--- src/rtl/cpu_controller_param_if.sv ---
// Control bundle between an instruction sequencer (master) and the
// cpu_controller_param FSM (slave): launch/step inputs and datapath strobes.
interface cpu_controller_param_if #(
  parameter int NREG = 8,
  parameter int IW   = 23
);
  logic            start;
  logic            run;
  logic [IW-1:0]   inst;
  logic            zero;
  logic [NREG-1:0] r_en_oh;
  logic [NREG+1:0] tri_oh;
  logic            ir_en;
  logic            a_en;
  logic            g_en;
  logic            inc_pc;
  logic            branch;
  logic [1:0]      alu_op;
  logic            busy;
  logic            done;

  modport master (
    output start, run, inst, zero,
    input  r_en_oh, tri_oh, ir_en, a_en, g_en, inc_pc, branch, alu_op, busy, done
  );

  modport slave (
    input  start, run, inst, zero,
    output r_en_oh, tri_oh, ir_en, a_en, g_en, inc_pc, branch, alu_op, busy, done
  );
endinterface

--- src/rtl/cpu_controller_param.sv ---
// Multi-cycle control FSM for a simple bus-based CPU datapath: fetch, decode
// and up to three execute cycles, with all strobes decoded from state and inst.
module cpu_controller_param #(
  parameter int NREG = 8,
  parameter int OPW  = 3,
  parameter int IW   = 23
) (
  input  logic                 clk,
  input  logic                 rst,
  cpu_controller_param_if.slave bus
);
  localparam int RW = $clog2(NREG);
  localparam int TW = NREG + 2;

  localparam logic [OPW-1:0] OP_MV   = OPW'(0);
  localparam logic [OPW-1:0] OP_MVI  = OPW'(1);
  localparam logic [OPW-1:0] OP_ADD  = OPW'(2);
  localparam logic [OPW-1:0] OP_SUB  = OPW'(3);
  localparam logic [OPW-1:0] OP_AND  = OPW'(4);
  localparam logic [OPW-1:0] OP_BEQZ = OPW'(5);
  localparam logic [OPW-1:0] OP_HALT = OPW'(7);

  typedef enum logic [2:0] {
    S_IDLE,
    S_FETCH,
    S_DECODE,
    S_EX1,
    S_EX2,
    S_EX3,
    S_HALT
  } state_e;

  state_e state_q, state_d;

  logic [OPW-1:0]  op;
  logic [RW-1:0]   rx;
  logic [RW-1:0]   ry;
  logic            reg_ok;
  logic            unused_inst_bits;

  logic [NREG-1:0] r_en_oh;
  logic [TW-1:0]   tri_oh;
  logic            ir_en;
  logic            a_en;
  logic            g_en;
  logic            inc_pc;
  logic            branch;
  logic [1:0]      alu_op;
  logic            done;
  logic            to_halt;

  assign op = bus.inst[IW-1 -: OPW];
  assign rx = bus.inst[IW-1-OPW -: RW];
  assign ry = bus.inst[IW-1-OPW-RW -: RW];

  // Low instruction bits below the ry field carry no control information.
  assign unused_inst_bits = ^bus.inst;

  // Register fields that decode past the last register (non-power-of-2 NREG)
  // demote the whole instruction to a NOP.
  assign reg_ok = (32'(rx) < 32'(NREG)) && (32'(ry) < 32'(NREG));

  // NOTE: sequential state uses <= so every flop samples pre-edge values; rst
  // sits in the sensitivity list so it forces IDLE without waiting for clk.
  always_ff @(posedge clk or posedge rst) begin
    if (rst) begin
      state_q <= S_IDLE;
    end else begin
      state_q <= state_d;
    end
  end

  // NOTE: every signal written here gets a default first, so no path through
  // the case statements can leave one unassigned and infer a latch.
  always_comb begin
    state_d = state_q;
    r_en_oh = '0;
    tri_oh  = '0;
    ir_en   = 1'b0;
    a_en    = 1'b0;
    g_en    = 1'b0;
    inc_pc  = 1'b0;
    branch  = 1'b0;
    alu_op  = 2'b00;
    done    = 1'b0;
    to_halt = 1'b0;

    case (state_q)
      S_IDLE: begin
        if (bus.start) state_d = S_FETCH;
      end
      S_FETCH: begin
        ir_en   = 1'b1;
        inc_pc  = 1'b1;
        state_d = S_DECODE;
      end
      S_DECODE: begin
        if (!reg_ok) begin
          done = 1'b1;
        end else begin
          case (op)
            OP_MV: begin
              tri_oh  = TW'(1) << ry;
              r_en_oh = NREG'(1) << rx;
              done    = 1'b1;
            end
            OP_MVI: begin
              tri_oh  = TW'(1) << (NREG + 1);
              r_en_oh = NREG'(1) << rx;
              done    = 1'b1;
            end
            OP_ADD, OP_SUB, OP_AND: begin
              state_d = S_EX1;
            end
            OP_BEQZ: begin
              branch = bus.zero;
              done   = 1'b1;
            end
            OP_HALT: begin
              done    = 1'b1;
              to_halt = 1'b1;
            end
            default: begin
              done = 1'b1;
            end
          endcase
        end
      end
      S_EX1: begin
        tri_oh  = TW'(1) << rx;
        a_en    = 1'b1;
        state_d = S_EX2;
      end
      S_EX2: begin
        tri_oh  = TW'(1) << ry;
        g_en    = 1'b1;
        alu_op  = 2'(op - OP_ADD);
        state_d = S_EX3;
      end
      S_EX3: begin
        tri_oh  = TW'(1) << NREG;
        r_en_oh = NREG'(1) << rx;
        done    = 1'b1;
      end
      S_HALT: begin
        state_d = S_HALT;
      end
      default: begin
        state_d = S_IDLE;
      end
    endcase

    if (done) begin
      if (to_halt)      state_d = S_HALT;
      else if (bus.run) state_d = S_FETCH;
      else              state_d = S_IDLE;
    end
  end

  assign bus.r_en_oh = r_en_oh;
  assign bus.tri_oh  = tri_oh;
  assign bus.ir_en   = ir_en;
  assign bus.a_en    = a_en;
  assign bus.g_en    = g_en;
  assign bus.inc_pc  = inc_pc;
  assign bus.branch  = branch;
  assign bus.alu_op  = alu_op;
  assign bus.done    = done;
  assign bus.busy    = (state_q != S_IDLE) && (state_q != S_HALT);
endmodule

--- src/flat_wrapper.sv ---
// flat-port wrapper written by rule: the top's interface ports become plain ports
module cpu_controller_param_flat 
#(
  parameter int NREG = 8,
  parameter int OPW  = 3,
  parameter int IW   = 23
)
  (clk, rst, bus_start, bus_run, bus_inst, bus_zero, bus_r_en_oh, bus_tri_oh, bus_ir_en, bus_a_en, bus_g_en, bus_inc_pc, bus_branch, bus_alu_op, bus_busy, bus_done);
  cpu_controller_param_if #(.NREG(NREG), .IW(IW)) bus_i ();
  input  logic clk;
  input  logic rst;
  input wire logic [$bits(bus_i.start)-1:0] bus_start;
  input wire logic [$bits(bus_i.run)-1:0] bus_run;
  input wire logic [$bits(bus_i.inst)-1:0] bus_inst;
  input wire logic [$bits(bus_i.zero)-1:0] bus_zero;
  output wire logic [$bits(bus_i.r_en_oh)-1:0] bus_r_en_oh;
  output wire logic [$bits(bus_i.tri_oh)-1:0] bus_tri_oh;
  output wire logic [$bits(bus_i.ir_en)-1:0] bus_ir_en;
  output wire logic [$bits(bus_i.a_en)-1:0] bus_a_en;
  output wire logic [$bits(bus_i.g_en)-1:0] bus_g_en;
  output wire logic [$bits(bus_i.inc_pc)-1:0] bus_inc_pc;
  output wire logic [$bits(bus_i.branch)-1:0] bus_branch;
  output wire logic [$bits(bus_i.alu_op)-1:0] bus_alu_op;
  output wire logic [$bits(bus_i.busy)-1:0] bus_busy;
  output wire logic [$bits(bus_i.done)-1:0] bus_done;
  assign bus_i.start = bus_start;
  assign bus_i.run = bus_run;
  assign bus_i.inst = bus_inst;
  assign bus_i.zero = bus_zero;
  assign bus_r_en_oh = bus_i.r_en_oh;
  assign bus_tri_oh = bus_i.tri_oh;
  assign bus_ir_en = bus_i.ir_en;
  assign bus_a_en = bus_i.a_en;
  assign bus_g_en = bus_i.g_en;
  assign bus_inc_pc = bus_i.inc_pc;
  assign bus_branch = bus_i.branch;
  assign bus_alu_op = bus_i.alu_op;
  assign bus_busy = bus_i.busy;
  assign bus_done = bus_i.done;
  cpu_controller_param #(.NREG(NREG), .OPW(OPW), .IW(IW)) u_core (.clk(clk), .rst(rst), .bus(bus_i));
endmodule
--- config.mk ---
export PLATFORM = ihp-sg13g2
export DESIGN_NAME = cpu_controller_param_flat
export DESIGN_NICKNAME = d
export VERILOG_FILES = /design/src/rtl/cpu_controller_param_if.sv /design/src/rtl/cpu_controller_param.sv /design/src/flat_wrapper.sv
export SDC_FILE = /design/constraint.sdc
export NUM_CORES = 1
export LEC_CHECK = 0
export BUFFER_PORTS_ARGS = -buffer_cell sg13g2_buf_2
export CAP_MARGIN = 20
export CORE_AREA = 20 20 83 86
export DETAILED_ROUTE_END_ITERATION = 6
export DIE_AREA = 0 0 103 106
export GPL_TIMING_DRIVEN = 0
export MAX_ROUTING_LAYER = Metal4
export SLEW_MARGIN = 15
export SYNTH_ARGS = -nofsm -noshare
export SYNTH_HDL_FRONTEND = slang
export SYNTH_SLANG_ARGS = --single-unit
--- constraint.sdc ---
create_clock -name clk -period 1.79 [get_ports clk]
set_input_delay 0.2685 -clock clk [delete_from_list [all_inputs] [get_ports clk]]
set_output_delay 0.2685 -clock clk [all_outputs]
set_load 0.01 [all_outputs]
# Yosys cells after proc, flatten, opt, wreduce, memory -nomap -nowiden
# Cells that the tools add are included.
# W data, S select, Z words.
word_totals:
  reg_bits: 3
  latchBits: 0
  ramBits: 0
  mem_bits_ro: 0
  inputBits: 28
  out_inout_bits: 27
  word_cells: 48
  memories: 0
classes:
  addsub: 1
  n_mul: 0
  div: 0
  n_lt_le_gt_ge: 0
  eq_ne: 16
  shift: 3
  mux: 20
  bitwise_logic: 0
  n_reduce_logical: 7
ops:
  columns: ["cell", "n"]
  rows:
  - ["$pmux W10 S4", 1]
  - ["$pmux W3 S7", 1]
  - ["$pmux W10 S2", 1]
  - ["$shl A1 B3 Y10 const A", 2]
  - ["$eq A3 B3 Y1 const B", 6]
  - ["$pmux W8 S2", 1]
  - ["$eq A3 B2 Y1 const B", 4]
  - ["$mux W3", 4]
  - ["$mux W1", 9]
  - ["$ne A3 B3 Y1 const B", 3]
  - ["$mux W8", 1]
  - ["$shl A1 B3 Y8 const A", 1]
  - ["$eq A3 B1 Y1 const B", 2]
  - ["$logic_not A3 Y1", 2]
  - ["$reduce_and A3 Y1", 1]
  - ["$reduce_bool A3 Y1", 1]
  - ["$reduce_or A3 Y1", 1]
  - ["$mux W2", 1]
  - ["$ne A2 B2 Y1 const B", 1]
  - ["$pmux W1 S2", 1]
  - ["$reduce_or A2 Y1", 1]
  - ["$sub A2 B2 Y2 const B", 1]
  - ["$logic_and A1 B1 Y1", 1]

# Depth between registers and ports, before layout
# Gate-level depths: netlist (run 1).
logic_depth:
  depth_word: 6
  depth_mapped: 5
  ltp_nobuf: 4

# Worst setup path after synthesis (run 1)
# No wires, ideal clock.
synth_path:
  path_kind: "input -> output"
  from: "in bus_inst[22]"
  to: "out bus_tri_oh[2]"
  t_arrival_ps: 822
  t_required_ps: 1521
  path_slack_ps: 699
  path_stages: 4
  path_cell_list: "nor4_2 -> a21o_1 -> nand3b_1 -> o21ai_1"
synth_via:
  elab_chain_cells: 3
synth_lines:
  columns: ["item", "line", "rtl"]
  rows:
  - ["start: declaration", "flat_wrapper.sv:14", "input wire logic [$bits(bus_i.inst)-1:0] bus_inst;"]
  - ["$eq A3 B1 Y1 / $logic_not A3 Y1 (equally long branches)", "cpu_controller_param.sv:101", "case (op)"]
  - ["$pmux W10 S2 *", "cpu_controller_param.sv:101", null]
  - ["$pmux W10 S4 *", "cpu_controller_param.sv:88", "case (state_q)"]
  - ["end: declaration", "flat_wrapper.sv:17", "output wire logic [$bits(bus_i.tri_oh)-1:0] bus_tri_oh;"]
# Mark *: on every way between the ends. The rest lies on a longest branch, timed or not.

# Worst setup path in the final report (run 1)
layout_path:
  from: "reg u_core.state_q[2]"
  to: "out bus_tri_oh[4]"
layout_via:
  elab_chain_cells: 2
layout_lines:
  columns: ["item", "line", "rtl"]
  rows:
  - ["start: declaration", "cpu_controller_param.sv:33", "state_e state_q, state_d;"]
  - ["start signal: assignment", "cpu_controller_param.sv:69", "state_q <= state_d;"]
  - ["$eq A3 B3 Y1 / $eq A3 B2 Y1 (equally long branches)", "cpu_controller_param.sv:88", null]
  - ["$pmux W10 S4 *", "cpu_controller_param.sv:88", null]
# Marked as above.

==> results of run 1 <==
layout make-up:
type / count / area [sq um] / share of cell area
inverter: 4 / 21.77 / 0.01594
sequential: 3 / 147.0 / 0.1076
timing repair buffer: 43 / 384.7 / 0.2815
buffer: 3 / 97.98 / 0.07171
clock inverter: 1 / 5.443 / 0.003984
clock buffer: 3 / 27.22 / 0.01992
multi-input combinational: 72 / 682.2 / 0.4993
stage by stage:
step / util / total power [uW] / hold WS, ps
after floorplan: - / 430.4 / 375.1
after global placement: 0.3476 / 549.9 / 446.2
after detailed placement: 0.3534 / 566.1 / 445.1
after CTS: 0.3620 / 623.6 / 303.5
after global routing: 0.3620 / 672.3 / 313.4
final: 0.3620 / 617.7 / 301.8
cell usage after synthesis, drive strengths merged:
cell,instances,share of area
nand2,5,0.038
buf,3,0.10
nand3,2,0.019
and2,2,0.021
nor4,2,0.046
nand2b,9,0.086
a21oi,1,0.0096
or2,5,0.048
a21o,2,0.027
dfrbpq,3,0.15
nand4,1,0.011
nor2,14,0.11
o21ai,13,0.12
or3,1,0.015
nor3,4,0.038
nand3b,4,0.054
inv,4,0.023
nor2b,7,0.075
routing by layer:
layer	vias to the layer above	GRT usage
Metal1	370	-
Metal2	270	0.09655
Metal4	0	0
Metal5	-	-
Metal3	0	0.06221
kinds of logic (layout without fill, tap and decap cells):
family,after synthesis,after routing
AO/OA/AOI/OAI,16,16
flip-flops,3,3
buffers and inverters,7,54
AND/OR/NAND/NOR,56,56
power by group through the flow:
| stage | Combinational (uW) | Clock (uW) | Sequential [uW] |
|---|---|---|---|
| 2_1_floorplan | 272 | 0 | 158 |
| 3_3_place_gp | 386 | 0 | 164 |
| 3_5_place_dp | 414 | 0 | 153 |
| 4_1_cts | 415 | 57.0 | 152 |
| 5_1_grt | 455 | 63.2 | 154 |
| 6_report | 410 | 56.5 | 152 |
placed cells by master (no fill, tap or decap), types with 2 or more instances in the layout:
cell / netlist / final
sg13g2_buf_16: 2 / 2
sg13g2_nor4_2: 2 / 2
sg13g2_inv_1: 4 / 5
sg13g2_nor2_1: 14 / 14
sg13g2_nand2_1: 5 / 5
sg13g2_buf_1: 1 / 4
sg13g2_nor2b_1: 5 / 5
sg13g2_nand2b_1: 9 / 9
sg13g2_o21ai_1: 13 / 13
sg13g2_nand3_1: 2 / 2
sg13g2_nor2b_2: 2 / 2
sg13g2_buf_2: 0 / 43
sg13g2_or2_1: 5 / 5
sg13g2_dfrbpq_1: 3 / 3
sg13g2_a21o_1: 2 / 2
sg13g2_nor3_1: 4 / 4
sg13g2_nand3b_1: 4 / 4
final timing paths:
| path | startpoint | end | slack (ps) | cells after the start |
|---|---|---|---|---|
| min in group asynchronous | rst | u_core.state_q[2]$_DFFE_PP0P_ | 370 | 2 |
| max | u_core.state_q[2]$_DFFE_PP0P_ | bus_tri_oh[4] | 160 | 7 |
| max in group asynchronous | rst | u_core.state_q[0]$_DFFE_PP0P_ | 1400 | 2 |
| min reg2reg | u_core.state_q[2]$_DFFE_PP0P_ | u_core.state_q[0]$_DFFE_PP0P_ | 520 | 4 |
| min | bus_run | u_core.state_q[0]$_DFFE_PP0P_ | 300 | 3 |
| max reg2reg | u_core.state_q[1]$_DFFE_PP0P_ | u_core.state_q[0]$_DFFE_PP0P_ | 720 | 6 |
worst register-to-register path, stage delays in order, from the launching register on:
cell,delay (ps)
sg13g2_dfrbpq_1,210
sg13g2_buf_16,90
sg13g2_buf_1,160
sg13g2_nor2b_2,170
sg13g2_nand4_1,190
sg13g2_nand2_1,80
sg13g2_a21oi_1,60
==> run summary, run 1 <==
The logs give 0 for the initial antenna violation count and 0 for the number of max-fanout violations in the final report. STA puts the critical path data required time at 1520 ps. The floorplan core area is 3774 sq um.

Multiplexer share of the synthesized area: 0. Timing would allow up to 615.2 MHz. The number of buffers added on ports was 40. For the number of instances in the synthesized netlist, the log shows 82. Dividing the detail-routed wire length by the instance count gives 22.60 um.

In this run the post-CTS setup repair buffer count came out at 0. The net switching share of the total power was 0.3605. The number of different library cells used by synthesis comes to 21. The maximum level of the CTS H-tree is 1. The clock share of power was 0.091; the biggest fanout along the worst timing path was 8. For the pin with the worst max-slew slack, the measured transition is 200.6 ps.

For the site row count, the log shows 16. The endpoint arrival time on the critical path was 1360 ps; the relative max-transition margin was 0.9200. The post-layout minimum cycle time is 1626 ps.

The tools report the design internal power as 394.9 uW. The number of diodes came out at 0. The clock-pin slew on the worst setup and hold paths works out to 30 ps.

The tools report the clock root buffer as sg13g2_buf_2. Measured along the x axis, the die boundary spans 103 um. The area added between synthesis and finish works out to 43.98%.

After the last flow step, the layout net total stands at 158. For the post-cts hold buffer count, the log shows 0. The clock net in this run drives a total of 3 sinks. Synthesized flop and latch total: 3. Element type at the critical path start: a flip-flop. The overall fraction of global-route tracks in use was 0.05401; the largest stage delay on the critical path was 240 ps.

Entering global routing, the biggest net connects 9 pins. In this run the remaining antenna-violating nets after routing total 0. Across the run, the number of max-cap violations was 0. The simple-gate share of the synthesized area is 0.5583. The leakage power of the design was 0.1550 uW. The detailed router put a total of 1.502 mm of wire on Metal2. Clock skew on the completed layout was measured at 1.209 ps. The count of unresolved DRC violations after routing is 0, and the maximum clock insertion buffer count is 2. Flip-flop count of the largest register, all copies and words added: 3.

The power per cell area is 452.1 nW/um^2. The relative contribution of combinational cells to total power is 0.663, and the HPWL after detailed placement is 2.584 mm. The number of clock buffers added by TritonCTS is 3. The non-filler instance count after layout is 129, and the number of global-route vias before repair is 709.

The post-synthesis compound-gate area fraction is 0.1606, and the total of cells resized after clock tree synthesis is 0. For this run, the detailed router's first-pass iteration total came to 4. In the detailed route, the total length drawn on Metal4 is 0 um. In this run, the number of DRC markers left after iteration 0 of detailed routing was 16.

Walking the worst path, the cells encountered are buf_16 > buf_1 > nor2b_2 > a21o_1 > nand3b_1 > o21ai_1 > buf_2. Setup repair after global routing left no endpoint under its margin. During I/O placement, the number of pins put on the boundary was 55.

The largest registers in the layout are u_core.state_q (3). Dividing the detail-routed via count by the number of cells gives 4.961. In this design, the largest share of critical-path delay is due to buffers and inverters. The part of the total power dissipated in sequential elements is 0.246, and the share of the clock period used by the worst path is 0.9082. The logs give 0 for the final global-route overflow total and 1366 sq um for the post-route standard cell area excluding fillers. The area share of xor/xnor cells in the synthesized design is 0, and the average instance area after synthesis is 11.57 sq um. The post-route worst setup slack came out at 164.4 ps.

Critical path endpoint category: an output port. Synthesis produced a netlist with a net count of 110. OpenSTA, run right after detailed placement, puts the worst setup slack at 338.3 ps. The run finished with clean final reports. Across the VDD grid, the largest voltage drop is 4740 uV. The logs give 0 for the number of slew-limit violations in the final report and 140 ps for the source-to-sink clock delay at the later pin of the worst-skew pair. The run gives 0 ps as the final setup TNS. The well-tap cell count was 0; the total wire length after detailed routing was 2.915 mm.

The share of final-layout standard cells stronger than drive strength 1 came out at 0.3953. The kind of critical path was reg -> out. The tools report the cell total after placement as 125. The first global-routing pass estimated 4.572 mm of wire. TritonCTS built the clock tree.

The count of yosys warnings during synthesis was 1. For the initial core utilization, the log shows 0.2514. Setup violations remaining at the end of the flow were counted as 0. Register bank with the most flops: u_core.state_q. The synthesized netlist occupies a cell area of 948.9 sq um. Path class of the lowest-slack min-delay path: in -> reg. The filler cells instantiated in the layout total 273. The hold violation total from the final report came out at 0. The tools report the Metal3 layer wire length in the routed design as 1.412 mm. The main combinational cell family by area after synthesis was simple AND/OR/NAND/NOR gates. The logs give 10,920 sq um for the die area and 0.1549 for the proportion of synthesized chip area in sequential cells. The placed instances occupy a cell area of 1334 sq um. The worst path buffer plus inverter count works out to 3.

The master of the slowest instance on the critical path is sg13g2_dfrbpq_1. The run gives 222.7 uW as the net switching power figure. In this run the vertical extent of the chip is 106 um. The number of vias after detailed routing came out at 640. The uppermost metal layer occupied by signal nets is Metal3. Routability-driven placement finished with a final weighted congestion of 0.7343.
No activity file was read; power rests on OpenSTA's default activity.
==> run 2, diff against run 1 <==
==> constraint.sdc (replaced) <==
create_clock -name clk -period 1.6 [get_ports clk]
set_input_delay 0.24 -clock clk [delete_from_list [all_inputs] [get_ports clk]]
set_output_delay 0.24 -clock clk [all_outputs]
set_load 0.01 [all_outputs]
==> run summary, run 2 (synthesis results as in run 1) <==
Maximum level of the CTS H-tree: 1 (unchanged). The maximum vdd drop is 5305 uV (was 4740 uV), and the number of nets with antenna violations after routing is 0 (unchanged). The most common cell after layout, fill and taps aside was sg13g2_buf_2 (unchanged).

The clock-pin slew on the worst setup and hold paths is 30 ps (about the same), and the power per cell area is 501.2 nW/um^2 (was 452.1 nW/um^2). The run finished with clean final reports. The site row count came out at 16 (unchanged).

The logs give 271 (was 273) for the filler cell count in the final layout and 0.05401 (unchanged) for the overall fraction of global-route tracks in use. The run gives 0 (unchanged) as the well-tap cell count. Number of violations reported at the end of detailed-routing iteration 0: 16 (unchanged).

The floorplan core area came out at 3774 sq um (unchanged). The routability congestion estimate from global placement was 0.7343 (unchanged); the top-level port count was 55 (unchanged). Slew of the pin with the lowest slew margin: 199.8 ps (was 200.6 ps).

The launch point of the critical path is u_core.state_q[2]$_DFFE_PP0P_ (unchanged). The count of unresolved DRC violations after routing was 0 (unchanged). The tools report the max-capacitance violation count as 0 (unchanged). The tools report the number of slew-limit violations in the final report as 0 (unchanged). The final total power came out at 700.3 uW (was 617.7 uW). Highest-count cells in the layout ignoring fill and taps: 44 x sg13g2_buf_2, 14 x sg13g2_nor2_1, 13 x sg13g2_o21ai_1 (was 43 x sg13g2_buf_2, 14 x sg13g2_nor2_1, 13 x sg13g2_o21ai_1). The area added between synthesis and finish is 47.23% (was 43.98%).

The biggest fanout along the worst timing path works out to 8 (unchanged). The share of final-layout standard cells stronger than drive strength 1 is 0.4122 (was 0.3953), and the worst setup skew after layout is 0.6739 ps (was 1.209 ps). The number of diodes is 0 (unchanged), and the peak clock frequency supported by timing is 676.2 MHz. The cell total after placement was 125 (unchanged); the per-cell routed wire length was 22.21 um (was 22.60 um). The share of the clock period used by the worst path was 0.9243. The maximum number of pins on one net before global-route repair is 9 (unchanged), and the total CTS buffers is 3 (unchanged).

The tools report the source-to-sink clock delay at the later pin of the worst-skew pair as 130 ps (was 140 ps). The wire length of the first global-routing pass was 4.572 mm (unchanged); the clock sink count was 3 (unchanged). The number of detailed-routing iterations run before antenna repair is 4 (unchanged). The total wire length after detailed routing was 2.910 mm (was 2.915 mm); the final global-route overflow total was 0 (unchanged). The tools report the startpoint of the worst register-to-register path as u_core.state_q[1]$_DFFE_PP0P_ (unchanged). The element type at the critical path start was a flip-flop (unchanged).

The endpoint arrival time on the critical path is 1240 ps (was 1360 ps), and the non-filler instance count after layout is 131 (was 129). The post-cts hold buffer count is 0 (unchanged). The hold violation total from the final report is 0 (unchanged), and the number of vias after detailed routing is 652 (was 640). The maximum clock insertion buffer count is 2 (unchanged), and the height of the die is 106 um (unchanged). The initial core utilization is 0.2514 (unchanged), and the die area is 10,920 sq um (unchanged). For the pre-CTS setup slack, the log shows 176.8 ps (was 338.3 ps). The leakage power of the design came out at 0.1537 uW (was 0.1550 uW). The kind of critical path was reg -> out (unchanged). The relative max-transition margin is 0.9203 (was 0.9200). The initial antenna violation count was 0 (unchanged). The number of buffers added on ports is 40 (unchanged), and the final setup TNS is 0 ps (unchanged). The HPWL after detailed placement is 2.584 mm (unchanged), and the ratio of routed vias to standard cells is 4.977 (was 4.961). The post-route standard cell area excluding fillers was 1397 sq um (was 1366 sq um). Critical path endpoint category: an output port (unchanged). The flip-flop count of the largest register, all copies and words added is 3 (unchanged). The post-detailed-placement cell area was 1334 sq um (unchanged).

TritonCTS built the clock tree. The path class of the lowest-slack min-delay path was in -> reg (unchanged). Setup repair after global routing left no endpoint under its margin. The horizontal die dimension is 103 um (unchanged), and the post-layout minimum cycle time is 1479 ps. The tools report the origin of the worst min-delay path as bus_run (unchanged).

Top flop regs: u_core.state_q (3) (unchanged). The post-route worst setup slack was 121.1 ps (was 164.4 ps). The register bank with the most flops was u_core.state_q (unchanged). Count of final setup violators: 0 (unchanged). The final-stage net count is 160 (was 158), and the number of global-route vias before repair is 709 (unchanged).

The tools report the clock root buffer as sg13g2_buf_2 (unchanged). For the required arrival time at the worst endpoint, the log shows 1360 ps (was 1520 ps). Number of max-fanout violations in the final report: 0 (unchanged).
run 2: changes by cell type in the layout (fill, tap and decap cells not counted):
cell / previous run / this run
sg13g2_buf_4: 0 / 2
sg13g2_buf_2: 43 / 44
sg13g2_buf_1: 4 / 3
run 2: metrics by stage:
step	hold WS, ps	util
3_3_place_gp	417.7	0.3476
4_1_cts	275.0	0.3620
2_1_floorplan	346.6	-
5_1_grt	284.9	0.3702
6_report	275.6	0.3702
3_5_place_dp	416.6	0.3534
run 2: final timing paths:
check	slack (ps)	to	depth (start not counted)
setup reg to reg	530	u_core.state_q[0]$_DFFE_PP0P_	6
setup / recovery	120	bus_tri_oh[7]	8
min in group asynchronous	340	u_core.state_q[2]$_DFFE_PP0P_	2
hold reg to reg	510	u_core.state_q[0]$_DFFE_PP0P_	4
max in group asynchronous	1240	u_core.state_q[0]$_DFFE_PP0P_	2
hold / removal	280	u_core.state_q[0]$_DFFE_PP0P_	3
run 2: cell type report:
type | count | area (sq um) | share of cell area
Buffer | 3 | 97.98 | 0.07013
Clock inverter | 1 | 5.443 | 0.003896
Clock buffer | 3 | 27.22 | 0.01948
Multi-Input combinational cell | 72 | 682.2 | 0.4883
Sequential cell | 3 | 147.0 | 0.1052
Timing Repair Buffer | 45 | 415.5 | 0.2974
Inverter | 4 | 21.77 | 0.01558
run 2: report_power, final:
part           switching (uW)  internal, uW  total (uW)
Combinational             206           263         469
Clock                    23.5          38.4        62.0
Sequential               18.8           150         169
run 2: critical path: stages (launching register included):
cell             delay, ps
sg13g2_dfrbpq_1        240
sg13g2_buf_16          100
sg13g2_buf_2           110
sg13g2_nor2b_2         150
sg13g2_a21o_1          100
sg13g2_nand3b_1         90
sg13g2_buf_4           100
sg13g2_o21ai_1         100
sg13g2_buf_2           110
run 2: repair_timing:
item	4_1_cts	5_1_grt
resized for setup	0	1
endpoints found under the setup margin	0	8
setup buffers	0	2
run 2: metal layers:
metal   global-route usage  up-vias  wire length (um)
Metal1                   -      374                 -
Metal4                   0        0                12
Metal5                   -        -                 0
Metal2             0.09655      274              1480
Metal3             0.06221        4              1417
==> run 3, diff against run 2 <==
--- a/config.mk
+++ b/config.mk
@@ -5,6 +5,7 @@
 export SDC_FILE = /design/constraint.sdc
 export NUM_CORES = 1
 export LEC_CHECK = 0
+export ABC_AREA = 1
 export BUFFER_PORTS_ARGS = -buffer_cell sg13g2_buf_2
 export CAP_MARGIN = 20
 export CORE_AREA = 20 20 83 86
==> run summary, run 3 <==
The run finished with clean final reports. Kind of critical path: reg -> out (unchanged). The post-synth net total came out at 131 (was 110). For the maximum vdd drop, the log shows 5556 uV (was 5305 uV). The total CTS buffers was 3 (unchanged); the relative max-transition margin was 0.9299 (was 0.9203). The tools report the setup slack of the worst register-to-register path as 700 ps (was 530 ps).

The number of slew-limit violations in the final report was 0 (unchanged). The hold violation total from the final report came out at 0 (unchanged). Commonest cells in the synthesized netlist: 25 x sg13g2_nand2_1, 14 x sg13g2_inv_1, 13 x sg13g2_nand3_1 (was 14 x sg13g2_nor2_1, 13 x sg13g2_o21ai_1, 9 x sg13g2_nand2b_1). The buffer count from post-CTS setup fixing came out at 0 (unchanged). The total wire length after detailed routing was 3.049 mm (was 2.910 mm). The clock root buffer is sg13g2_buf_2 (unchanged). The clock-pin slew on the worst setup and hold paths came out at 30 ps (about the same).

The number of buffers added on ports works out to 40 (unchanged). The design internal power is 346.8 uW (was 451.5 uW). The most common cell after layout, fill and taps aside is sg13g2_buf_2 (unchanged).

Worst setup skew after layout: 3.463 ps (was 0.6739 ps). The dominant synthesized flop cell is sg13g2_dfrbpq_1 (unchanged). The final cell utilization of the core is 0.3721 (was 0.3702), and the filler cell count in the final layout is 277 (was 271). TritonCTS built the clock tree. The run gives 23 (was 16) as the number of violations reported at the end of detailed-routing iteration 0. For the number of detailed-routing iterations run before antenna repair, the log shows 4 (unchanged). Element type at the critical path start: a flip-flop (unchanged). The post-synthesis cell type count came out at 20 (was 21).

The biggest fanout along the worst timing path is 8 (unchanged). Height of the die: 106 um (unchanged). Count of unresolved DRC violations after routing: 0 (unchanged). Max-capacitance violation count: 0 (unchanged). The top-level port count is 55 (unchanged). The average instance area after synthesis works out to 9.724 sq um (was 11.57 sq um).

The floorplan core area was 3774 sq um (unchanged); the count of final setup violators was 0 (unchanged). The area added between synthesis and finish came out at 40.22% (was 47.23%). The cell depth of the worst flop-to-flop path was 5 (was 6); the required arrival time at the worst endpoint was 1360 ps (about the same). The post-layout minimum cycle time works out to 1340 ps (was 1479 ps). The synthesized flop and latch total is 3 (unchanged), and the proportion of synthesized chip area in sequential cells is 0.1467 (was 0.1549).

Most instantiated library cell after synthesis: sg13g2_nand2_1 (was sg13g2_nor2_1). The initial core utilization is 0.2654 (was 0.2514), and the per-cell routed wire length is 20.60 um (was 22.21 um). The number of vias after detailed routing is 744 (was 652). The tools report the startpoint of the worst register-to-register path as u_core.state_q[2]$_DFFE_PP0P_ (was u_core.state_q[1]$_DFFE_PP0P_). Setup repair after global routing left no endpoint under its margin. Cells taking the most area after synthesis: sg13g2_nand2_1 18%, sg13g2_dfrbpq_1 15%, sg13g2_nand3_1 12%, sg13g2_nor2_2 11%, sg13g2_nand2b_1 8.2% (was sg13g2_dfrbpq_1 15%, sg13g2_o21ai_1 12%, sg13g2_nor2_1 11%, sg13g2_buf_16 9.6%, sg13g2_nand2b_1 8.6%). The clock sink count was 3 (unchanged); the maximum level of the CTS H-tree was 1 (unchanged).

For the total of cells resized after clock tree synthesis, the log shows 0 (unchanged). Highest-count cells in the layout ignoring fill and taps: 44 x sg13g2_buf_2, 25 x sg13g2_nand2_1, 15 x sg13g2_inv_1 (was 44 x sg13g2_buf_2, 14 x sg13g2_nor2_1, 13 x sg13g2_o21ai_1). The slew of the pin with the lowest slew margin is 175.7 ps (was 199.8 ps). The tools report the clock share of power as 0.101 (was 0.089). The final total power is 615.3 uW (was 700.3 uW). The tools report the critical path endpoint category as an output port (unchanged). For the post-cts hold buffer count, the log shows 0 (unchanged). The count of yosys warnings during synthesis is 1 (unchanged), and the peak clock frequency supported by timing is 746.5 MHz (was 676.2 MHz). The tools report the final setup TNS as 0 ps (unchanged).

Top flop regs: u_core.state_q (3) (unchanged). The maximum clock insertion buffer count is 2 (unchanged). The logs give 268.4 uW (was 248.7 uW) for the net switching power figure and 0 (unchanged) for the well-tap cell count.

The number of max-fanout violations in the final report was 0 (unchanged). The number of diodes was 0 (unchanged); the HPWL after detailed placement was 2.675 mm (was 2.584 mm). Flip-flop count of the largest register, all copies and words added: 3 (unchanged). The run gives 103 (was 82) as the number of instances in the synthesized netlist.

The number of global-route vias before repair was 762 (was 709). The source-to-sink clock delay at the later pin of the worst-skew pair was 130 ps (about the same). Path class of the lowest-slack min-delay path: in -> reg (unchanged). The launch point of the critical path was u_core.state_q[1]$_DFFE_PP0P_ (was u_core.state_q[2]$_DFFE_PP0P_). The number of nets with antenna violations after routing came out at 0 (unchanged). The proportion of netlist area held by the largest area contributor is 0.1812 (was 0.1549). The tools report the origin of the worst min-delay path as bus_run (unchanged).

The horizontal die dimension is 103 um (unchanged), and the die area is 10,920 sq um (unchanged). The post-synth design cell area is 1002 sq um (was 948.9 sq um). The register bank with the most flops was u_core.state_q (unchanged). The ratio of routed vias to standard cells is 5.027 (was 4.977), and the site row count is 16 (unchanged).

The endpoint arrival time on the critical path was 1100 ps (was 1240 ps). The number of cells traversed by the worst hold path is 3 (unchanged), and the overall fraction of global-route tracks in use is 0.05319 (was 0.05401). The relative contribution of combinational cells to total power came out at 0.591 (was 0.670).

The net switching share of the total power is 0.4362 (was 0.3551), and the final-stage net count is 177 (was 160). The routability congestion estimate from global placement is 0.6467 (was 0.7343). The share of final-layout standard cells stronger than drive strength 1 is 0.3919 (was 0.4122), and the final global-route overflow total is 0 (unchanged). The part of the total power dissipated in sequential elements was 0.308 (was 0.242); the power per cell area was 438.2 nW/um^2 (was 501.2 nW/um^2). The wire length of the first global-routing pass is 4.420 mm (was 4.572 mm). The leakage power of the design is 0.1517 uW (was 0.1537 uW), and the initial antenna violation count is 0 (unchanged). The share of the clock period used by the worst path was 0.8373 (was 0.9243); the maximum number of pins on one net before global-route repair was 9 (unchanged). Leading area contributor after synthesis: sg13g2_nand2_1 (was sg13g2_dfrbpq_1).
-- run 3: cell types whose count changed after synthesis, moves of 9 or more --
cell | previous run | this run
sg13g2_nand2_1 | 5 | 25
sg13g2_nand3_1 | 2 | 13
sg13g2_inv_1 | 4 | 14
sg13g2_nor2_2 | 0 | 10
sg13g2_o21ai_1 | 13 | 3
sg13g2_nor2_1 | 14 | 5
-- run 3: cell type report --
cell class	instances	area, sq um	share of cell area
Clock buffer	3	27.22	0.01938
Clock inverter	1	5.443	0.003876
Inverter	16	94.35	0.06718
Buffer	3	39.92	0.02842
Sequential cell	3	147.0	0.1047
Multi-Input combinational cell	81	720.3	0.5129
Timing Repair Buffer	41	370.1	0.2636
-- run 3: final timing paths --
path,end
max,bus_r_en_oh[6]
min in group asynchronous,u_core.state_q[0]$_DFFE_PP0P_
min reg2reg,u_core.state_q[2]$_DFFE_PP0P_
max reg2reg,u_core.state_q[2]$_DFFE_PP0P_
max in group asynchronous,u_core.state_q[2]$_DFFE_PP0P_
min,u_core.state_q[0]$_DFFE_PP0P_
-- run 3: cell families after synthesis --
group                  after synthesis  share of synthesized area
AND/OR/NAND/NOR                     77                     0.6830
AO/OA/AOI/OAI                        4                    0.03623
flip-flops                           3                     0.1467
buffers and inverters               19                     0.1341
-- run 3: power by group through the flow --
stage / registers, uW / clock network, uW / logic [uW]
floorplan: 182 / 0 / 229
global placement: 190 / 0 / 358
detailed placement: 190 / 0 / 367
CTS: 190 / 63.0 / 368
global route: 196 / 68.6 / 405
finish: 190 / 62.2 / 363
-- run 3: worst max-delay path: stages, from the launching register on --
cell and delay, ps:
sg13g2_dfrbpq_1 280, sg13g2_inv_4 60, sg13g2_nor3_2 100, sg13g2_nand3_1 170, sg13g2_and2_1 130, sg13g2_buf_8 90, sg13g2_nor2_2 50, sg13g2_buf_2 90
-- run 3: stage by stage --
stage | hold slack [ps] | setup slack [ps] | cells | cell area (sq um)
after global placement | 420.9 | 424.2 | 143 | 1364
after CTS | 281.9 | 250.9 | 148 | 1404
after global routing | 300.8 | 153.7 | 148 | 1404
final | 282.6 | 260.3 | 148 | 1404
after floorplan | 349.9 | 581.7 | 103 | 1002
after detailed placement | 423.7 | 401.5 | 144 | 1372
-- run 3: routing by layer --
layer   vias up  wire length [um]  GRT usage
Metal5        -                 0          -
Metal4        0                32          0
Metal3       14              1280    0.05695
Metal2      310              1736     0.1011
Metal1      420                 -          -
